`config.mk`:
```
export PLATFORM = asap7
export DESIGN_NAME = seg_s2p_rx
export DESIGN_NICKNAME = d
export VERILOG_FILES = /design/src/rtl/seg_pkg.sv /design/src/rtl/seg_sync_edge.sv /design/src/rtl/seg_s2p_rx.sv
export SDC_FILE = /design/constraint.sdc
export NUM_CORES = 1
export LEC_CHECK = 0
export ABC_CLOCK_PERIOD_IN_PS = 570
export BUFFER_PORTS_ARGS = -buffer_cell BUFx2_ASAP7_75t_R
export CAP_MARGIN = 20
export CORE_MARGIN = 1
export CORE_UTILIZATION = 59
export CORNER = WC
export DETAILED_ROUTE_END_ITERATION = 10
export GPL_TIMING_DRIVEN = 0
export PLACE_DENSITY_LB_ADDON = 0.05
export SLEW_MARGIN = 20
export SYNTH_ARGS = -nofsm -noshare
export SYNTH_HDL_FRONTEND = slang
export SYNTH_SLANG_ARGS = --single-unit
```
`constraint.sdc`:
```
# times in ps, capacitances in fF
create_clock -name clk -period 570 [get_ports clk]
set_input_delay 57 -clock clk [delete_from_list [all_inputs] [get_ports clk]]
set_output_delay 57 -clock clk [all_outputs]
set_load 0.5 [all_outputs]
```
`src/rtl/seg_pkg.sv`:
```
// -----------------------------------------------------------------------------
// seg_pkg
// Shared definitions for the 7-segment shift-register link receiver.
//   SEG_FRAME_BITS : bits per link frame (one display refresh word)
//   rx_state_e     : receiver FSM state (IDLE = waiting for first bit,
//                    SHIFT = frame partially received)
// -----------------------------------------------------------------------------
package seg_pkg;

  localparam int SEG_FRAME_BITS = 64;

  typedef enum logic {
    IDLE  = 1'b0,
    SHIFT = 1'b1
  } rx_state_e;

endpackage : seg_pkg

```
`src/rtl/seg_sync_edge.sv`:
```
// -----------------------------------------------------------------------------
// seg_sync_edge
// Brings the four link pins into the receiver clock domain and detects rising
// edges of the link bit clock.
//   clk, rst_n      : receiver clock, asynchronous active-low reset
//   i_seg_clk       : link bit clock pin
//   i_seg_dt        : link serial data pin
//   i_seg_clr       : link clear pin (active-low)
//   i_seg_en        : link enable pin (active-high)
//   o_edge          : one-cycle pulse on a synchronized seg_clk rising edge
//   o_dt_s          : synchronized data, aligned with o_edge
//   o_clr_n_s       : synchronized clear (active-low)
//   o_en_s          : synchronized enable
// SYNC_STAGES must be at least 2.
// -----------------------------------------------------------------------------
module seg_sync_edge #(
  parameter int SYNC_STAGES = 2
) (
  input  logic clk,
  input  logic rst_n,
  input  logic i_seg_clk,
  input  logic i_seg_dt,
  input  logic i_seg_clr,
  input  logic i_seg_en,
  output logic o_edge,
  output logic o_dt_s,
  output logic o_clr_n_s,
  output logic o_en_s
);

  logic [SYNC_STAGES-1:0] r_clk_sync;
  logic [SYNC_STAGES-1:0] r_dt_sync;
  logic [SYNC_STAGES-1:0] r_clr_sync;
  logic [SYNC_STAGES-1:0] r_en_sync;
  logic                   r_clk_d;

  // Data uses the same depth as the bit clock so that the bit presented on
  // o_dt_s is the one that was on the pin when seg_clk rose.
  always_ff @(posedge clk or negedge rst_n) begin
    if (!rst_n) begin
      r_clk_sync <= '0;
      r_dt_sync  <= '0;
      r_clr_sync <= '0;
      r_en_sync  <= '0;
      r_clk_d    <= 1'b0;
    end else begin
      r_clk_sync <= {r_clk_sync[SYNC_STAGES-2:0], i_seg_clk};
      r_dt_sync  <= {r_dt_sync[SYNC_STAGES-2:0],  i_seg_dt};
      r_clr_sync <= {r_clr_sync[SYNC_STAGES-2:0], i_seg_clr};
      r_en_sync  <= {r_en_sync[SYNC_STAGES-2:0],  i_seg_en};
      r_clk_d    <= r_clk_sync[SYNC_STAGES-1];
    end
  end

  assign o_edge    = r_clk_sync[SYNC_STAGES-1] & ~r_clk_d;
  assign o_dt_s    = r_dt_sync[SYNC_STAGES-1];
  assign o_clr_n_s = r_clr_sync[SYNC_STAGES-1];
  assign o_en_s    = r_en_sync[SYNC_STAGES-1];

endmodule : seg_sync_edge

```
`src/rtl/seg_s2p_rx.sv`:
```
// -----------------------------------------------------------------------------
// seg_s2p_rx
// Serial-to-parallel receiver for the 7-segment shift-register link
// (SEGCLK/SEGDT/SEGCLR/SEGEN). Oversamples the link, reassembles MSB-first
// frames of FRAME_BITS bits and reports each complete frame on num.
//   clk, rst_n   : receiver clock (>= 4x seg_clk), async active-low reset
//   seg_clk      : link bit clock, data sampled on its rising edge
//   seg_dt       : link serial data, MSB first
//   seg_clr      : link clear, active-low, discards a partial frame
//   seg_en       : link enable, bit-clock edges ignored while low
//   num          : last complete frame, bit FRAME_BITS-1 = first bit received
//   num_valid    : one-cycle pulse when num is updated
//   frame_err    : one-cycle pulse when a partial frame is dropped on timeout
//   busy         : high while a frame is partially received
//   o_dbg_state  : current receiver FSM state
// Build option: define SEG_S2P_TIMEOUT_EN to enable the idle-timeout that
// drops partial frames after IDLE_CYCLES clocks without a bit. Without it a
// partial frame waits until seg_clr or reset, and frame_err is tied low.
//
// Output handshake: num_valid is a strobe with no ready/back-pressure; num is
// updated in the same cycle num_valid is high and then holds until the next
// complete frame, so a consumer may sample num on the strobe or any time later.
// -----------------------------------------------------------------------------
module seg_s2p_rx
  import seg_pkg::*;
#(
  parameter int FRAME_BITS  = SEG_FRAME_BITS,
  parameter int IDLE_CYCLES = 256,
  parameter int SYNC_STAGES = 2
) (
  input  logic                  clk,
  input  logic                  rst_n,
  input  logic                  seg_clk,
  input  logic                  seg_dt,
  input  logic                  seg_clr,
  input  logic                  seg_en,
  output logic [FRAME_BITS-1:0] num,
  output logic                  num_valid,
  output logic                  frame_err,
  output logic                  busy,
  output rx_state_e             o_dbg_state
);

  localparam int CNT_W = $clog2(FRAME_BITS + 1);
  localparam logic [CNT_W-1:0] LAST_CNT = CNT_W'(FRAME_BITS - 1);
  localparam logic [CNT_W-1:0] ONE_CNT  = CNT_W'(1);

  logic w_edge_raw;
  logic w_edge;
  logic w_dt_s;
  logic w_clr_n_s;
  logic w_en_s;

  seg_sync_edge #(
    .SYNC_STAGES (SYNC_STAGES)
  ) u_sync_edge (
    .clk       (clk),
    .rst_n     (rst_n),
    .i_seg_clk (seg_clk),
    .i_seg_dt  (seg_dt),
    .i_seg_clr (seg_clr),
    .i_seg_en  (seg_en),
    .o_edge    (w_edge_raw),
    .o_dt_s    (w_dt_s),
    .o_clr_n_s (w_clr_n_s),
    .o_en_s    (w_en_s)
  );

  assign w_edge = w_edge_raw & w_en_s;

  rx_state_e             r_state;
  logic [CNT_W-1:0]      r_bit_cnt;
  // The last bit of a frame goes straight into num, so only FRAME_BITS-1
  // earlier bits ever need holding.
  logic [FRAME_BITS-2:0] r_shreg;
  logic [FRAME_BITS-1:0] r_num;
  logic                  r_num_valid;

`ifdef SEG_S2P_TIMEOUT_EN
  localparam int IDLE_W = $clog2(IDLE_CYCLES + 1);
  localparam logic [IDLE_W-1:0] IDLE_MAX = IDLE_W'(IDLE_CYCLES);

  logic [IDLE_W-1:0] r_idle_cnt;
  logic              r_frame_err;
  logic              w_timeout;

  assign w_timeout = (r_idle_cnt == IDLE_MAX);
`else
  // IDLE_CYCLES has no effect without the timeout; it is kept so both
  // builds share one parameter list.
  if (IDLE_CYCLES < 1) begin : g_idle_cycles_unused
  end
`endif

  always_ff @(posedge clk or negedge rst_n) begin
    if (!rst_n) begin
      r_state     <= IDLE;
      r_bit_cnt   <= '0;
      r_shreg     <= '0;
      r_num       <= '0;
      r_num_valid <= 1'b0;
`ifdef SEG_S2P_TIMEOUT_EN
      r_idle_cnt  <= '0;
      r_frame_err <= 1'b0;
`endif
    end else begin
      r_num_valid <= 1'b0;
`ifdef SEG_S2P_TIMEOUT_EN
      r_frame_err <= 1'b0;
`endif
      // Link clear wins over a bit edge in the same cycle; num is kept.
      if (!w_clr_n_s) begin
        r_state   <= IDLE;
        r_bit_cnt <= '0;
`ifdef SEG_S2P_TIMEOUT_EN
        r_idle_cnt <= '0;
`endif
      end else begin
        case (r_state)
          IDLE: begin
            if (w_edge) begin
              r_shreg   <= {r_shreg[FRAME_BITS-3:0], w_dt_s};
              r_bit_cnt <= ONE_CNT;
              r_state   <= SHIFT;
`ifdef SEG_S2P_TIMEOUT_EN
              r_idle_cnt <= '0;
`endif
            end
          end
          SHIFT: begin
            if (w_edge) begin
              r_shreg <= {r_shreg[FRAME_BITS-3:0], w_dt_s};
`ifdef SEG_S2P_TIMEOUT_EN
              r_idle_cnt <= '0;
`endif
              if (r_bit_cnt == LAST_CNT) begin
                r_num       <= {r_shreg, w_dt_s};
                r_num_valid <= 1'b1;
                r_bit_cnt   <= '0;
                r_state     <= IDLE;
              end else begin
                r_bit_cnt <= r_bit_cnt + ONE_CNT;
              end
            end
`ifdef SEG_S2P_TIMEOUT_EN
            else if (w_timeout) begin
              // Leaving SHIFT clears the counter, so it never passes IDLE_MAX.
              r_frame_err <= 1'b1;
              r_bit_cnt   <= '0;
              r_idle_cnt  <= '0;
              r_state     <= IDLE;
            end else begin
              r_idle_cnt <= r_idle_cnt + IDLE_W'(1);
            end
`endif
          end
          default: begin
            r_state <= IDLE;
          end
        endcase
      end
    end
  end

  assign num         = r_num;
  assign num_valid   = r_num_valid;
  assign busy        = (r_state == SHIFT);
  assign o_dbg_state = r_state;
`ifdef SEG_S2P_TIMEOUT_EN
  assign frame_err   = r_frame_err;
`else
  assign frame_err   = 1'b0;
`endif

endmodule : seg_s2p_rx

```
After elaboration in Yosys (flattened, before gate mapping)
Cells that the tools add are included.
W data, S select, Z words.
- register bits after elaboration: 145
- logic and storage cells: 36
- bits of input ports: 6
- output and inout port bits: 68
- equality and inequality tests: 3
- reductions and logical operators: 3
- add/sub/neg operators: 1
- multiplexer cells: 15
- bitwise logic cells: 4
- operator list (cell ; count):
    $mux W63 ; 1
    $mux W7 ; 4
    $pmux W7 S2 ; 1
    $mux W1 ; 8
    $add A7 B1 Y7 const B ; 1
    $eq A7 B6 Y1 const B ; 1
    $ne A3 B3 Y1 const B ; 2
    $reduce_and A2 Y1 ; 2
    $reduce_and A4 Y1 ; 1
    $and A1 B1 Y1 ; 2
    $not A1 Y1 ; 2
    $pmux W1 S2 ; 1

Longest topological paths before layout
Gate-level depths: netlist (run 1).
- depth after elaboration: 6
- gate-level depth with buffers: 6
- gate-level depth less buffers: 4

Cells and area by module
A second synthesis (run 1) with hierarchy kept.
- cells, all modules: 556
- area, all modules: 92.029 um2
- modules (own cells, without submodules) (module ; area each (um2) ; times used ; seq. area each (um2) ; cells an instance):
    seg_s2p_rx ; 88.034 ; 1 ; 51.555 ; 537
    seg_sync_edge ; 3.995 ; 1 ; 3.412 ; 19

Worst setup path after synthesis (run 1)
No wires, ideal clock.
- path kind: register to register
- from: reg r_bit_cnt[0]
- to: reg r_num[26], in the netlist num[26]
- path slack: 149.2 ps
- data arrival time: 408.9 ps
- clock period less this slack: 420.8 ps
- path buffers: 2
- required time: 558.1 ps
- library setup time: 11.9 ps
- cell stages (with the launch flop): 7
- path through: DFFASRHQNx1 OR4x1 OR3x2 BUFx6f BUFx6f OR4x1 OA21x2
- cells in the longest elaborated chain, start to end: 2
- ends and longest elaborated chain (element ; RTL line ; source):
    start, declared ; seg_s2p_rx.sv:72 ; logic [CNT_W-1:0] r_bit_cnt;
    start signal, assigned ; seg_s2p_rx.sv:142 ; r_bit_cnt <= r_bit_cnt + ONE_CNT;
    $eq A7 B6 Y1 ; seg_s2p_rx.sv:136 ; if (r_bit_cnt == LAST_CNT) begin
    $reduce_and A4 Y1 (no source line) ; -- ;
    end signal, assigned ; seg_s2p_rx.sv:137 ; r_num <= {r_shreg, w_dt_s};
    end, declared ; seg_s2p_rx.sv:76 ; logic [FRAME_BITS-1:0] r_num;
No other way between the ends.
A chain may end at the register's enable or synchronous reset.

Worst setup path in the final report (run 1)
- from: reg r_bit_cnt[0]
- to: reg r_num[41], in the netlist num[41]
The elaborated chain is that of the path after synthesis.

==> results of run 1 <==
==> cell families after synthesis <==
kind of cell / after synthesis
other: 2
AOI/OAI and AO/OA: 141
buffers and inverters: 192
and+or+nand+nor: 149
DFF: 145
==> through the flow <==
stage | instance area, um2 | hold WS, ps | cells | utilization [%]
2_1_floorplan | 100 | 28.8 | 773 | -
3_3_place_gp | 108 | 63.8 | 937 | 69.2
3_5_place_dp | 109 | 63.9 | 939 | 69.8
4_1_cts | 116 | 7.02 | 985 | 73.9
5_1_grt | 116 | 3.77 | 987 | 74.2
6_report | 116 | 8.28 | 987 | 74.2
==> final cells by class <==
class                           count  area [um2]  area share, %
Sequential cell                   145        55.0           47.4
Multi-Input combinational cell    290        28.9           24.9
Timing Repair Buffer               91        7.73           6.67
Inverter                          148        6.47           5.58
Tie cell                          146        6.39           5.51
Clock buffer                       25        4.84           4.18
Buffer                             44        3.50           3.02
Tap cell                           92        2.68           2.31
Clock inverter                      6       0.467          0.403
==> power groups by stage <==
| stage | Sequential, uW | Clock, uW | Combinational [uW] |
|---|---|---|---|
| floorplan | 243 | 0 | 83.3 |
| global placement | 246 | 0 | 93.3 |
| detailed placement | 246 | 0 | 96.9 |
| CTS | 243 | 230 | 99.0 |
| global route | 244 | 238 | 106 |
| finish | 243 | 228 | 100 |
==> tightest hold or removal path: stages <==
cell   delay [ps]
BUFx2          19
BUFx2          24
BUFx8          32
BUFx2          36
==> per-layer routing <==
| layer | global-route usage (%) | vias up | routed length (um) |
|---|---|---|---|
| M1 | - | 2363 | - |
| M2 | 23.3 | 3515 | 619 |
| M3 | 21.2 | 408 | 883 |
| M4 | 3.42 | 53 | 174 |
| M5 | 2.44 | 0 | 36 |
| M6 | 0 | 0 | 0 |
| M7 | 0 | - | 0 |
==> cells in the final DEF (no fill, tap or decap), types with 4 or more instances in the layout <==
| cell | instances |
|---|---|
| AO21x1 | 6 |
| BUFx10 | 24 |
| BUFx2 | 127 |
| BUFx6f | 4 |
| DFFASRHQNx1 | 145 |
| INVx1 | 148 |
| INVx3 | 4 |
| NAND2x1 | 63 |
| OA21x2 | 128 |
| OR2x2 | 4 |
| OR3x1 | 4 |
| OR4x1 | 67 |
| TIEHIx1 | 145 |
==> registers in the layout, indices dropped and copies added (netlist names) <==
| signal | count |
|---|---|
| num_valid | 1 |
| r_bit_cnt | 7 |
| num | 64 |
| u_sync_edge.r_clk_sync | 2 |
| u_sync_edge.r_clr_sync | 2 |
| u_sync_edge.r_en_sync | 2 |
| u_sync_edge.r_dt_sync | 2 |
| r_shreg | 63 |
| u_sync_edge.r_clk_d | 1 |
| busy | 1 |
==> path summary, 6_finish.rpt <==
| kind | start | to | slack [ps] | depth (start not counted) |
|---|---|---|---|---|
| max | r_bit_cnt[0] | num[41] | 76 | 5 |
| min | rst_n | r_shreg[18] | 8 | 4 |
| max reg2reg | r_bit_cnt[0] | num[41] | 76 | 5 |
| min reg2reg | u_sync_edge.r_dt_sync[0] | u_sync_edge.r_dt_sync[1] | 69 | 1 |
| max in group asynchronous | rst_n | num[38] | 437 | 6 |
| min in group clk | seg_dt | u_sync_edge.r_dt_sync[0] | 12 | 4 |
==> what timing repair did <==
action	CTS	global route
hold buffers	15	0
gates resized for setup	0	0
hold endpoints to repair	41	0
==> summary.txt, run 1 <==
status: finished clean
fillcell total: 766
HPWL Detailed: 1200 um
Area growth, synth to finish: 23.4%
Pleak: 1.20 uW
post-synthesis xor/xnor area fraction: 0%
#FFs+latches synth: 145
Yosys warning total: 1
Synth Cell Area: 93.9 um2
final period utilization: 86.6%
Synth top cells by count: INVx1 (148), DFFASRHQNx1 (145), OA21x2 (128), OR4x1 (67), NAND2x1 (63)
Worst Skew: 9.61 ps
I/O Pins: 74
CTS tree: done
Slew Limit Fails: 0
Buffers on Ports: 72
largest family of logic cells by synthesized area: compound AO/OA/AOI/OAI gates
RSZ-0062 raised after global routing: no
ys async rst share: 100%
WP data arrival: 583 ps
first-pass GRT wire length: 2820 um
Syn Inst Count: 629
initial core utilization: 60.1%
antenna-violating nets left: 0
Hold Path Class: input pin to asynchronous set/reset pin
P_int: 410 uW
dpl ws: 93.6 ps
CP peak stage delay: 118 ps
Worst-Margin Slew: 139 ps
row cnt: 46
Cell Pwr Density: 4930 mW/mm2
Reg clk slew, reported paths: 23 ps
total negative slack: 0 ps
Simple-Gate Fraction of Synth Area: 15.2%
overall routing resource usage: 10.3%
startpoint types: flip-flop
Yosys top cell area share: 58.5%
most area-consuming cells after synthesis: DFFASRHQNx1 (59%), OA21x2 (14%), OR4x1 (7.3%), INVx1 (6.9%), NAND2x1 (5.9%)
Post-Syn Area per Cell: 0.149 um2
CP cell instances: OR4x1 > OR3x2 > NOR3x2 > BUFx2 > OA21x2
die width: 14.6 um
final setup vio count: 0
final net count: 889
1st-pass router iterations: 4
H-tree lvl count: 4
Placer Congestion: 0.573
WL final: 1710 um
cell taking the most area after synthesis: DFFASRHQNx1
y dimension of the die: 14.6 um
diode count: 0
Cell variety after synth: 27
CTS Buf Count: 17
sw frac: 27.9%
Clock Sinks: 145
Slew Limit Headroom: 56.6%
fin crit period: 494 ps
wire per inst: 1.74 um
post-route DRC violation count: 0
Worst IR Drop VDD: 2180 uV
share of cells above drive strength 1: 34.1%
Worst Path Max Fanout: 10
Crit Path Category: flip-flop to flip-flop
count leader, synth: INVx1
Max Root-Sink Buffers: 2
pin count of the biggest net entering global routing: 62
CP endpoint kind: flip-flop
post-CTS setup buffers: 0
Switch Pwr: 159 uW
worst skew pair latency: 124 ps
Combinational Power Share: 17.6%
post-synthesis adder-cell area fraction: 0%
clk root buf: BUFx4
sum of buffers and inverters on the critical path: 1
vias per inst: 6.42
vias in the first global route: 5947
post-synthesis sequential area ratio: 58.5%
Worst path slowest cell: DFFASRHQNx1
die area: 214 um2
final setup margin: 76.4 ps
compound-gate portion of the synthesized area: 15.5%
final-report hold violation count: 0
total power: 571 uW
total global routing overflow: 0
Fmax: 2.03 GHz
part of the power in registers: 42.5%
DR iter-0 viols: 138
clock power share: 39.9%
Vias: 6339
WP data required: 660 ps
Max-cap violations: 0
Core Region: 156 um2
CP top delay family: simple AND/OR/NAND/NOR gates
most common flop cell mapped by yosys: DFFASRHQNx1
No activity file was read; power rests on OpenSTA's default activity.
==> run 2, diff against run 1 <==
CORE_UTILIZATION = 41   (was 59)
PLACE_DENSITY = 0.67   (was unset)
PLACE_DENSITY_LB_ADDON = unset   (was 0.05)
==> run 2 against run 1 <==
Effect of this change:
- global-route usage down 3.0 points
- critical path type unchanged
- sequential share of layout area about the same
- hold slack better by 3.8 ps
- core utilization down 22 points
- largest cell class unchanged
- first-iteration DRC count down 0.72%
==> summary.txt, run 2 (synthesis results as in run 1) <==
overall routing resource usage: 7.27% (-3.0 points)
Placer Congestion: 0.547 (-4.5%)
status: finished clean
clk root buf: BUFx4
WP data required: 659 ps (about the same)
Worst Skew: 8.18 ps (-1.43 ps)
final period utilization: 85.0% (-1.6 points)
Slew Limit Headroom: 65.2% (+8.5 points)
total global routing overflow: 0 (unchanged)
Slew Limit Fails: 0 (unchanged)
final setup vio count: 0 (unchanged)
DR iter-0 viols: 137 (-0.72%)
CTS Buf Count: 17 (unchanged)
Vias: 6259 (-1.3%)
HPWL Detailed: 1190 um (-0.79%)
initial core utilization: 42.0% (-18 points)
Worst path slowest cell: DFFASRHQNx1
CP cell instances: OR4x1 > OR3x2 > NOR3x2 > BUFx2 > OA21x2
die width: 17.1 um (+17%)
I/O Pins: 74 (unchanged)
post-cts hold buffer count: 15 (unchanged)
Hold Path Class: input pin to flip-flop
RSZ-0062 raised after global routing: no
WP data arrival: 574 ps (-10 ps)
Max-cap violations: 0 (unchanged)
WL final: 1740 um (+1.4%)
wire per inst: 1.73 um (-0.32%)
post-layout util: 51.8% (-22 points)
Worst-Margin Slew: 111 ps (-27.3 ps)
Worst Path Max Fanout: 10 (unchanged)
Area growth, synth to finish: 23.5% (about the same)
diode count: 0 (unchanged)
Pleak: 1.19 uW (-0.93%)
M3 routed WL: 836 um (-5.3%)
Buffers on Ports: 72 (unchanged)
total power: 566 uW (-0.95%)
y dimension of the die: 17.1 um (+17%)
Crit Path Category: flip-flop to flip-flop
startpoint types: flip-flop
CP peak stage delay: 116 ps (-3 ps)
H-tree lvl count: 4 (unchanged)
share of cells above drive strength 1: 34.0% (-0.074 points)
post-CTS setup buffers: 0 (unchanged)
post-route DRC violation count: 0 (unchanged)
pin count of the biggest net entering global routing: 63 (+1.6%)
M4 WL: 144 um (-17%)
first-pass GRT wire length: 2800 um (-0.71%)
commonest non-fill, non-tap cell in the layout: INVx1
Reg clk slew, reported paths: 24 ps (about the same)
worst skew pair latency: 123 ps (about the same)
Max Root-Sink Buffers: 2 (unchanged)
CTS tree: done
vias per inst: 6.23 (-2.9%)
Fmax: 2.06 GHz (+1.9%)
row cnt: 55 (+20%)
fillcell total: 1206 (+57%)
1st-pass router iterations: 3 (-1)
vias in the first global route: 5738 (-3.5%)
Clock Sinks: 145 (unchanged)
max reg flops: 64 (unchanged)
most frequent cells in the layout: INVx1 (148), DFFASRHQNx1 (145), TIEHIx1 (145)
CP endpoint kind: flip-flop
final net count: 887 (-0.22%)
fin crit period: 485 ps (-9.03 ps)
die area: 294 um2 (+37%)
final-report hold violation count: 0 (unchanged)
Cell Pwr Density: 4880 mW/mm2 (-0.98%)
antenna-violating nets left: 0 (unchanged)
Core Region: 224 um2 (+43%)
Worst IR Drop VDD: 1900 uV (-13%)
Top Layer Used: M5
total negative slack: 0 ps (unchanged)
M2 WL: 719 um (+16%)
## run 2: final timing paths
path,from,end,slack (ps),cells after the start
setup / recovery,r_bit_cnt[0],num[62],85,5
hold / removal,seg_dt,u_sync_edge.r_dt_sync[0],12,4
setup reg to reg,r_bit_cnt[0],num[62],85,5
hold reg to reg,u_sync_edge.r_dt_sync[0],u_sync_edge.r_dt_sync[1],67,1
max in group asynchronous,rst_n,num[47],500,4
min in group asynchronous,rst_n,num[7],13,4
## run 2: final cells by class
| class | count | area, um2 | area share (%) |
|---|---|---|---|
| Buffer | 44 | 3.50 | 3.02 |
| Clock buffer | 26 | 4.65 | 4.01 |
| Clock inverter | 6 | 0.510 | 0.440 |
| Inverter | 148 | 6.47 | 5.58 |
| Multi-Input combinational cell | 290 | 28.9 | 24.9 |
| Sequential cell | 145 | 55.0 | 47.4 |
| Tap cell | 110 | 3.21 | 2.77 |
| Tie cell | 146 | 6.39 | 5.51 |
| Timing Repair Buffer | 89 | 7.39 | 6.37 |
## run 2: layer usage
metal  up-vias  track usage (%)
M7           -                0
M4          52             2.36
M3         319             14.0
M6           0                0
M5           0             1.64
M1        2360                -
M2        3528             17.9
## run 2: per-stage QoR
stage | setup slack [ps] | instance area (um2) | std cells | hold WS, ps
global placement | 52.2 | 109 | 955 | 63.8
floorplan | 149 | 100 | 773 | 28.8
finish | 85.5 | 116 | 1004 | 12.0
global route | 74.3 | 116 | 1004 | 5.09
CTS | 86.5 | 116 | 1004 | 9.20
detailed placement | 93.1 | 110 | 957 | 63.9
## run 2: critical path: cells and delay by family, from the launching register on
family                 cells  cell delay (ps)
AND/OR/NAND/NOR            3              219
flip-flops                 1              116
buffers and inverters      1               70
AO/OA/AOI/OAI              1               43
## run 2: where the power goes
part	leakage (uW)	internal, uW	switching [uW]
clock	0.102	133	90.7
sequential	0.324	219	22.4
combinational	0.761	50.4	48.3
total	1.19	403	161
==> run 3, diff against run 2 <==
REMOVE_ABC_BUFFERS = 1   (was unset)
==> run 3 against run 2 <==
Effect of this change:
- register-to-register slack worse by 68 ps
- core utilization is 1.2 points higher
- setup slack worse by 68 ps
- final area is 2.3% higher
- die area stayed put
- critical path depth is 3 higher
- power is 0.10% higher
- cell count hardly changed
- clock-buffer cell count is 6 lower
- routed wire length is 3.8% lower
- maximum frequency is 12% lower
- non-clock buffer count is 1 lower
==> summary.txt, run 3 (synthesis results as in run 1) <==
die width: 17.1 um (unchanged)
post-layout util: 53.0% (+1.2 points)
RSZ-0062 raised after global routing: no
startpoint types: flip-flop
row cnt: 55 (unchanged)
max reg flops: 64 (unchanged)
Slew Limit Headroom: 68.5% (+3.4 points)
diode count: 0 (unchanged)
Worst-Margin Slew: 101 ps (-10.8 ps)
Core Region: 224 um2 (unchanged)
CP endpoint kind: flip-flop
HPWL Detailed: 1190 um (-0.15%)
Crit Path Category: flip-flop to flip-flop
Cell Pwr Density: 4770 mW/mm2 (-2.2%)
1st-pass router iterations: 4 (+1)
CP peak stage delay: 116 ps (about the same)
fin crit period: 552 ps (+67.8 ps)
die area: 294 um2 (unchanged)
Most Frequent Cell on Critical Path: BUFx10
final period utilization: 96.9% (+12 points)
wire per inst: 1.67 um (-3.7%)
most frequent cells in the layout: INVx1 (148), DFFASRHQNx1 (145), TIEHIx1 (145)
number of cells upsized or downsized after cts: 0
Slew Limit Fails: 0 (unchanged)
final-report hold violation count: 0 (unchanged)
CP cell instances: OR4x1 > OR3x2 > BUFx10 > BUFx6f > NOR3x2 > BUFx10 > BUFx10 > OA21x2
total negative slack: 0 ps (unchanged)
WP data arrival: 641 ps (+67 ps)
M2 WL: 670 um (-6.8%)
final net count: 886 (-0.11%)
pin count of the biggest net entering global routing: 55 (-13%)
Clock Sinks: 145 (unchanged)
placed cell area: 112 um2 (+2.1%)
Worst Skew: 14.5 ps (+6.37 ps)
Placed Cells: 955 (-0.21%)
Area growth, synth to finish: 26.4%
DR iter-0 viols: 112 (-18%)
Reg clk slew, reported paths: 27 ps (+3 ps)
clk root buf: BUFx4
WL final: 1670 um (-3.8%)
worst skew pair latency: 129 ps (+6 ps)
antenna-violating nets left: 0 (unchanged)
total power: 566 uW (+0.10%)
Max-cap violations: 0 (unchanged)
first-pass GRT wire length: 2750 um (-1.9%)
final setup vio count: 0 (unchanged)
H-tree lvl count: 4 (unchanged)
CTS tree: done
Placer Congestion: 0.526 (-4.0%)
R2R depth: 8 (+3)
Pleak: 1.27 uW (+7.1%)
vias per inst: 6.10 (-2.1%)
Worst Path Max Fanout: 19 (+9)
M3 routed WL: 833 um (-0.36%)
Worst path slowest cell: DFFASRHQNx1
Vias: 6120 (-2.2%)
CTS Buf Count: 17 (unchanged)
Worst IR Drop VDD: 2050 uV (+7.8%)
M4 WL: 122 um (-15%)
commonest non-fill, non-tap cell in the layout: INVx1
Buffers on Ports: 72 (unchanged)
overall routing resource usage: 7.08% (-0.19 points)
share of cells above drive strength 1: 33.9% (-0.074 points)
Max Root-Sink Buffers: 2 (unchanged)
y dimension of the die: 17.1 um (unchanged)
Hold Path Class: input pin to asynchronous set/reset pin
WP data required: 659 ps (about the same)
total global routing overflow: 0 (unchanged)
CP top delay family: simple AND/OR/NAND/NOR gates
status: finished clean
vias in the first global route: 5661 (-1.3%)
Cell Count, Final, Fillers Out: 1003 (-0.10%)
Crit path depth: 8 (+3)
initial core utilization: 42.0% (unchanged)
sum of buffers and inverters on the critical path: 4 (+3)
post-route DRC violation count: 0 (unchanged)
I/O Pins: 74 (unchanged)
Fmax: 1.81 GHz (-12%)
Finished Cell Area: 119 um2 (+2.3%)
-- run 3: repair_timing --
item / in CTS / in global routing
setup buffers: 1 / 0
endpoints found under the setup margin: 34 / 0
hold buffers: 15 / 0
hold endpoints to repair: 56 / 0
-- run 3: final timing paths --
| check | to | slack [ps] | from |
|---|---|---|---|
| min reg2reg | u_sync_edge.r_dt_sync[1] | 60 | u_sync_edge.r_dt_sync[0] |
| min in group clk | u_sync_edge.r_dt_sync[0] | 7 | seg_dt |
| max | num[47] | 18 | r_bit_cnt[0] |
| max in group asynchronous | num[47] | 365 | rst_n |
| max reg2reg | num[47] | 18 | r_bit_cnt[0] |
| min | num[12] | 6 | rst_n |
-- run 3: per-layer routing --
layer | share of wire (%) | vias to the layer above | global-route usage (%)
M5 | 2.6 | 0 | 2.12
M6 | 0 | 0 | 0
M1 | - | 2358 | -
M7 | 0 | - | 0
M3 | 50 | 269 | 14.0
M4 | 7.3 | 48 | 2.65
M2 | 40 | 3445 | 16.1
-- run 3: power breakdown --
part	leakage (uW)	switching [uW]	internal, uW
Clock	0.100	101	122
Combinational	0.847	48.2	52.5
Sequential	0.324	22.4	219
-- run 3: stage by stage --
step                      hold WS (ps)  setup WS, ps
after floorplan                   28.8          -400
after global placement            63.8          -565
after detailed placement          59.9         -27.7
after CTS                         7.11          25.6
after global routing             0.204          5.10
final                             6.09          17.7
-- run 3: area by class of cell --
cell class | count | area [um2]
multi-input combinational | 290 | 28.9
timing repair buffer | 132 | 13.2
inverter | 148 | 6.47
clock inverter | 12 | 1.60
fill | 1151 | 105
tie | 146 | 6.39
sequential | 145 | 55.0
clock buffer | 20 | 3.92
tap | 110 | 3.21
-- run 3: worst register-to-register path, stage delays in order, from the launching register on --
cell and delay (ps):
DFFASRHQNx1 116, OR4x1 81, OR3x2 74, BUFx10 50
BUFx6f 44, NOR3x2 26, BUFx10 42, BUFx10 42
OA21x2 41
